**src/rtl/program_loader_pkg.sv**
```systemverilog
// Shared types for the boot-time program loader: FSM state encoding and a constant log2 helper.
package program_loader_pkg;

  typedef enum logic [2:0] {
    LDR_IDLE     = 3'd0,
    LDR_FILL     = 3'd1,
    LDR_BURST    = 3'd2,
    LDR_POST_RST = 3'd3,
    LDR_RUN      = 3'd4
  } ldrState_e;

  function automatic int clog2(input int v);
    int r;
    r = 0;
    while ((1 << r) < v) r++;
    return r;
  endfunction

endpackage

```
**src/rtl/program_loader_buf.sv**
```systemverilog
// Program buffer: one synchronous write port, one asynchronous read port, no storage reset.
module program_loader_buf #(
  parameter int WORD_W = 32,
  parameter int DEPTH  = 32,
  parameter int AW     = 5
) (
  input  logic              clk,
  input  logic              wrEn,
  input  logic [AW-1:0]     wrAddr,
  input  logic [WORD_W-1:0] wrData,
  input  logic [AW-1:0]     rdAddr,
  output logic [WORD_W-1:0] rdData
);

  logic [WORD_W-1:0] mem [DEPTH];

  always_ff @(posedge clk) begin
    if (wrEn) mem[wrAddr] <= wrData;
  end

  assign rdData = mem[rdAddr];

endmodule

```
**src/rtl/program_loader.sv**
```systemverilog
// Collects a host program into a buffer, replays it to the CPU load port as one gap-free burst,
// then holds the CPU in reset for RST_CYC cycles before letting it run.
module program_loader
  import program_loader_pkg::*;
#(
  parameter int WORD_W  = 32,
  parameter int DEPTH   = 32,
  parameter int RST_CYC = 2
) (
  input  logic                        clk,
  input  logic                        Reset,
  input  logic                        in_valid,
  input  logic [WORD_W-1:0]           in_data,
  input  logic                        in_last,
  output logic                        in_ready,
  input  logic                        reload,
  output logic                        cpu_reset,
  output logic                        cpu_load,
  output logic [WORD_W-1:0]           cpu_instr,
  output logic                        busy,
  output logic                        done,
  output logic [$clog2(DEPTH):0]      word_count
);

  localparam int AW = clog2(DEPTH);
  localparam int CW = AW + 1;
  localparam int RW = (clog2(RST_CYC + 1) > 0) ? clog2(RST_CYC + 1) : 1;

  ldrState_e         state;
  logic [CW-1:0]     rdPtr;
  logic [RW-1:0]     rstCnt;
  logic [WORD_W-1:0] rdData;
  logic [WORD_W-1:0] firstWord;
  logic [CW-1:0]     nextCount;
  logic              xfer;
  logic              lastXfer;

  assign xfer      = in_valid && in_ready;
  assign nextCount = word_count + 1'b1;
  // A full buffer counts as the end of the program even without in_last.
  assign lastXfer  = in_last || (nextCount == CW'(DEPTH));
  // In IDLE buf[0] is written on the same edge the burst starts, so bypass the array.
  assign firstWord = (state == LDR_IDLE) ? in_data : rdData;

  program_loader_buf #(.WORD_W(WORD_W), .DEPTH(DEPTH), .AW(AW)) u_buf (
    .clk    (clk),
    .wrEn   (xfer),
    .wrAddr (word_count[AW-1:0]),
    .wrData (in_data),
    .rdAddr (rdPtr[AW-1:0]),
    .rdData (rdData)
  );

  always_ff @(posedge clk or posedge Reset) begin
    if (Reset) begin
      state      <= LDR_IDLE;
      rdPtr      <= '0;
      rstCnt     <= '0;
      word_count <= '0;
      in_ready   <= 1'b1;
      cpu_reset  <= 1'b1;
      cpu_load   <= 1'b0;
      cpu_instr  <= '0;
      busy       <= 1'b0;
      done       <= 1'b0;
    end else begin
      case (state)
        LDR_IDLE, LDR_FILL: begin
          if (xfer) begin
            word_count <= nextCount;
            busy       <= 1'b1;
            if (lastXfer) begin
              state     <= LDR_BURST;
              in_ready  <= 1'b0;
              cpu_reset <= 1'b0;
              cpu_load  <= 1'b1;
              cpu_instr <= firstWord;
              rdPtr     <= CW'(1);
            end else begin
              state <= LDR_FILL;
            end
          end
        end
        LDR_BURST: begin
          if (rdPtr == word_count) begin
            state     <= LDR_POST_RST;
            cpu_load  <= 1'b0;
            cpu_instr <= '0;
            cpu_reset <= 1'b1;
            rstCnt    <= RW'(RST_CYC - 1);
            rdPtr     <= '0;
          end else begin
            cpu_instr <= rdData;
            rdPtr     <= rdPtr + 1'b1;
          end
        end
        LDR_POST_RST: begin
          if (rstCnt == '0) begin
            state     <= LDR_RUN;
            cpu_reset <= 1'b0;
            busy      <= 1'b0;
            done      <= 1'b1;
          end else begin
            rstCnt <= rstCnt - 1'b1;
          end
        end
        LDR_RUN: begin
          if (reload) begin
            state      <= LDR_IDLE;
            cpu_reset  <= 1'b1;
            done       <= 1'b0;
            in_ready   <= 1'b1;
            word_count <= '0;
          end
        end
        default: state <= LDR_IDLE;
      endcase
    end
  end

endmodule
```
**config.mk**
```make
export PLATFORM = ihp-sg13g2
export DESIGN_NAME = program_loader
export DESIGN_NICKNAME = d
export VERILOG_FILES = /design/src/rtl/program_loader_pkg.sv /design/src/rtl/program_loader_buf.sv /design/src/rtl/program_loader.sv
export SDC_FILE = /design/constraint.sdc
export NUM_CORES = 1
export LEC_CHECK = 0
export ABC_AREA = 1
export CORE_MARGIN = 20
export CORE_UTILIZATION = 60
export CTS_BUF_LIST = sg13g2_buf_8
export DETAILED_ROUTE_END_ITERATION = 16
export DONT_BUFFER_PORTS = 1
export GPL_TIMING_DRIVEN = 1
export PLACE_DENSITY = 0.87
export SYNTH_ARGS = -nofsm -noshare
export SYNTH_HDL_FRONTEND = slang
export SYNTH_SLANG_ARGS = --single-unit
```
**constraint.sdc**
```tcl
create_clock -name clk -period 2.4 [get_ports clk]
set_input_delay 0.12 -clock clk [delete_from_list [all_inputs] [get_ports clk]]
set_output_delay 0.12 -clock clk [all_outputs]
set_load 0.02 [all_outputs]
```
==> results.cfg <==
[worst_setup_path]
critPathRequiredTime_ps = 2720
critPathCaptureType = flip-flop
crit_family = simple AND/OR/NAND/NOR gates
crit_buf_inv = 4
startpoint_type = flip-flop
path_cells = buf_1, inv_1, nand2_1, nor2_1, nand2_1, buf_2, buf_1, o21ai_1
crit_type = flip-flop to flip-flop
slowest_delay_ps = 570
critPathMaxFanout = 8
crit_slowest_cell = nand2_1
startpoint = word_count[0]
cp_data_arrival_time_ps = 2510
r2r_start = word_count[0]

[run]
drv_cap = 0

[grt]
antenna_found_initial = 3
use_metal3_pct = 23.16
grt_busiest_layer = Metal2
grt_max_degree = 17
metal2_usage_pct = 37.47
gr-total-overflow = 0
use_metal4_pct = 1.750
track_usage_pct = 15.20
first_global_vias = 45470
grt_pass1_wl_um = 340000

[power]
peakVddDrop_uv = 11090
p_int_mw = 36.66
combPwrFrac_pct = 23.3
powerDensity_nw_per_um2 = 464.6
leakage_nw = 3448
switchingPower_mw = 13.78
seq_power_share_pct = 55.7
p_sw_share_pct = 27.32
power.share.clock_pct = 20.9

[timing]
finClkSkew_ps = 16.94
finalHoldViolCount = 0
fmax_ghz = 0.4572
setup_viol = 0
fin_crit_sh_pct = 91.13
drv_fanout = 1
relSlewSlack_pct = 66.14
tightest_slew_ps = 849.0
period_minus_slack_ps = 2187
drv_slew = 0
finalSetupTns_ps = 0
rsz0062_at_grt = false

[clock_tree]
cts.sinks = 1078
cts_tree = done
htree_num_levels = 5
cts_buffers = 184
path_clk_slew_ps = 30
clk_path_buf_depth = 4
clkLatencyLatePin_ps = 460
root_buffer = buf_8
cts_resized = 0

[outcome]
violations = fanout limit
status = finished with violations

[floorplan]
start_util_pct = 61.00
ioPinCount = 80
die-area_um2 = 189600
die_h_um = 435.4
rows = 103
core-area_um2 = 153800
taps = 0
die_w_um = 435.4

[drt]
dr.first_iter.drc_count = 4292
vias_per_cell = 6.404
routed_wl_um = 230000
drt_pass1_iterations = 6
vias = 48700
post_drt_wl_per_cell_um = 30.25
ant_nets = 0
drc = 0

[cells_and_area]
fin_nets = 7634
drive_gt1_share_pct = 4.327
final_common_cell = nand2_1
area_growth_pct = 15.71
fin_cells = 7604
final_cell_mix = nand2_1, o21ai_1, dfrbpq_1, tiehi, buf_1

[yosys]
synth_compound_area_share_pct = 13.78
yosysUniqueCellTypes = 28
synth_xor_area_share_pct = 0.04641
avgSynthCellArea_um2 = 15.46
seq_area_frac_synth_pct = 56.29
synth_seq_cells = 1078
yosys.area_share.simple_pct = 24.14
ys.flop_type = dfrbpq_1
syn_area_um2 = 93820
ys.warnings.count = 1
synthCells = 6069
synth.area.mux_share_pct = 0
synth_comb_area_leader = simple AND/OR/NAND/NOR gates

[place]
dp_cells = 7375
portBuffers = 0
gp_congestion = 0.4960
dpl.hpwl_um = 172300

[hold_path]
min_from = reload
holdCritPathClass = input pin to flip-flop
cells by family (layout without fill, tap and decap cells):
kind of cell | after synthesis | after routing
XOR/XNOR | 3 | 3
AND/OR/NAND/NOR | 2831 | 2831
other | 1 | 1025
buffers and inverters | 733 | 1244
AO/OA/AOI/OAI | 1423 | 1423
flip-flops | 1078 | 1078
final timing paths:
| check | slack, ps | end | cells past startpoint |
|---|---|---|---|
| max in group asynchronous | 1230 | cpu_instr[11] | 4 |
| max reg2reg | 210 | u_buf.mem[20][30] | 8 |
| min in group asynchronous | 380 | word_count[2] | 2 |
| min reg2reg | 280 | u_buf.mem[4][9] | 2 |
| min | 160 | state[2] | 2 |
| max | 210 | u_buf.mem[20][30] | 8 |
cells in the mapped netlist, types with 6 or more instances:
| library cell | number | area [um2] |
|---|---|---|
| buf_1 | 432 | 3135 |
| inv_1 | 159 | 865.5 |
| a22oi_1 | 6 | 65.09 |
| o21ai_1 | 1092 | 9907 |
| nor2_1 | 202 | 1466 |
| nand2_1 | 1493 | 10840 |
| dfrbpq_1 | 1078 | 52810 |
| nor2b_1 | 127 | 1152 |
| nand3_1 | 628 | 5697 |
| buf_2 | 131 | 1188 |
| a21oi_1 | 323 | 2930 |
| nor3_1 | 23 | 208.7 |
| nand2b_1 | 342 | 3103 |
power by group through the flow:
stage                     Combinational, mW  Clock, mW  Sequential, mW
after floorplan                        7.42          0            27.9
after global placement                 10.9          0            28.3
after detailed placement               11.2          0            28.3
after CTS                              11.4       10.4            28.1
after global routing                   12.8       11.1            28.2
final                                  11.8       10.6            28.1
layer usage:
| metal | wire length (um) | part of all wire [%] | up-vias |
|---|---|---|---|
| Metal1 | - | - | 22890 |
| Metal2 | 107800 | 47 | 22610 |
| Metal3 | 97080 | 42 | 3142 |
| Metal4 | 24620 | 11 | 57 |
| Metal5 | 494 | 0.21 | - |
registers in the layout, indices dropped and copies added (netlist names):
register    count
busy            1
cpu_instr      32
cpu_load        1
cpu_reset       1
done            1
in_ready        1
rdPtr           6
rstCnt          2
state           3
u_buf.mem    1024
word_count      6
cell type report:
type | instances | area, um2
Timing Repair Buffer | 890 | 7270
Fill cell | 6811 | 45250
Sequential cell | 1078 | 52810
Inverter | 162 | 912.6
Clock inverter | 1 | 7.258
Antenna cell | 1 | 5.443
Multi-Input combinational cell | 4257 | 35620
Clock buffer | 191 | 4505
Tie cell | 1024 | 7432
metrics by stage:
step                util [%]  worst slack (ps)  cell area [um2]  hold slack (ps)  total power, mW
floorplan                  -              1057           101200            201.9            35.31
global placement       67.26             331.9           103500            224.2            39.16
detailed placement     67.26             265.5           103500            209.3            39.56
CTS                    70.58             243.5           108600            80.03            49.91
global route           70.58             86.05           108600            80.42            52.08
finish                 70.58             212.9           108600            155.5            50.44
repair_timing:
| item | CTS | global route |
|---|---|---|
| hold buffers | 36 | 0 |
| setup buffers | 0 | 0 |
| hold endpoints to repair | 198 | 0 |
(Power assumes the default switching activity.)
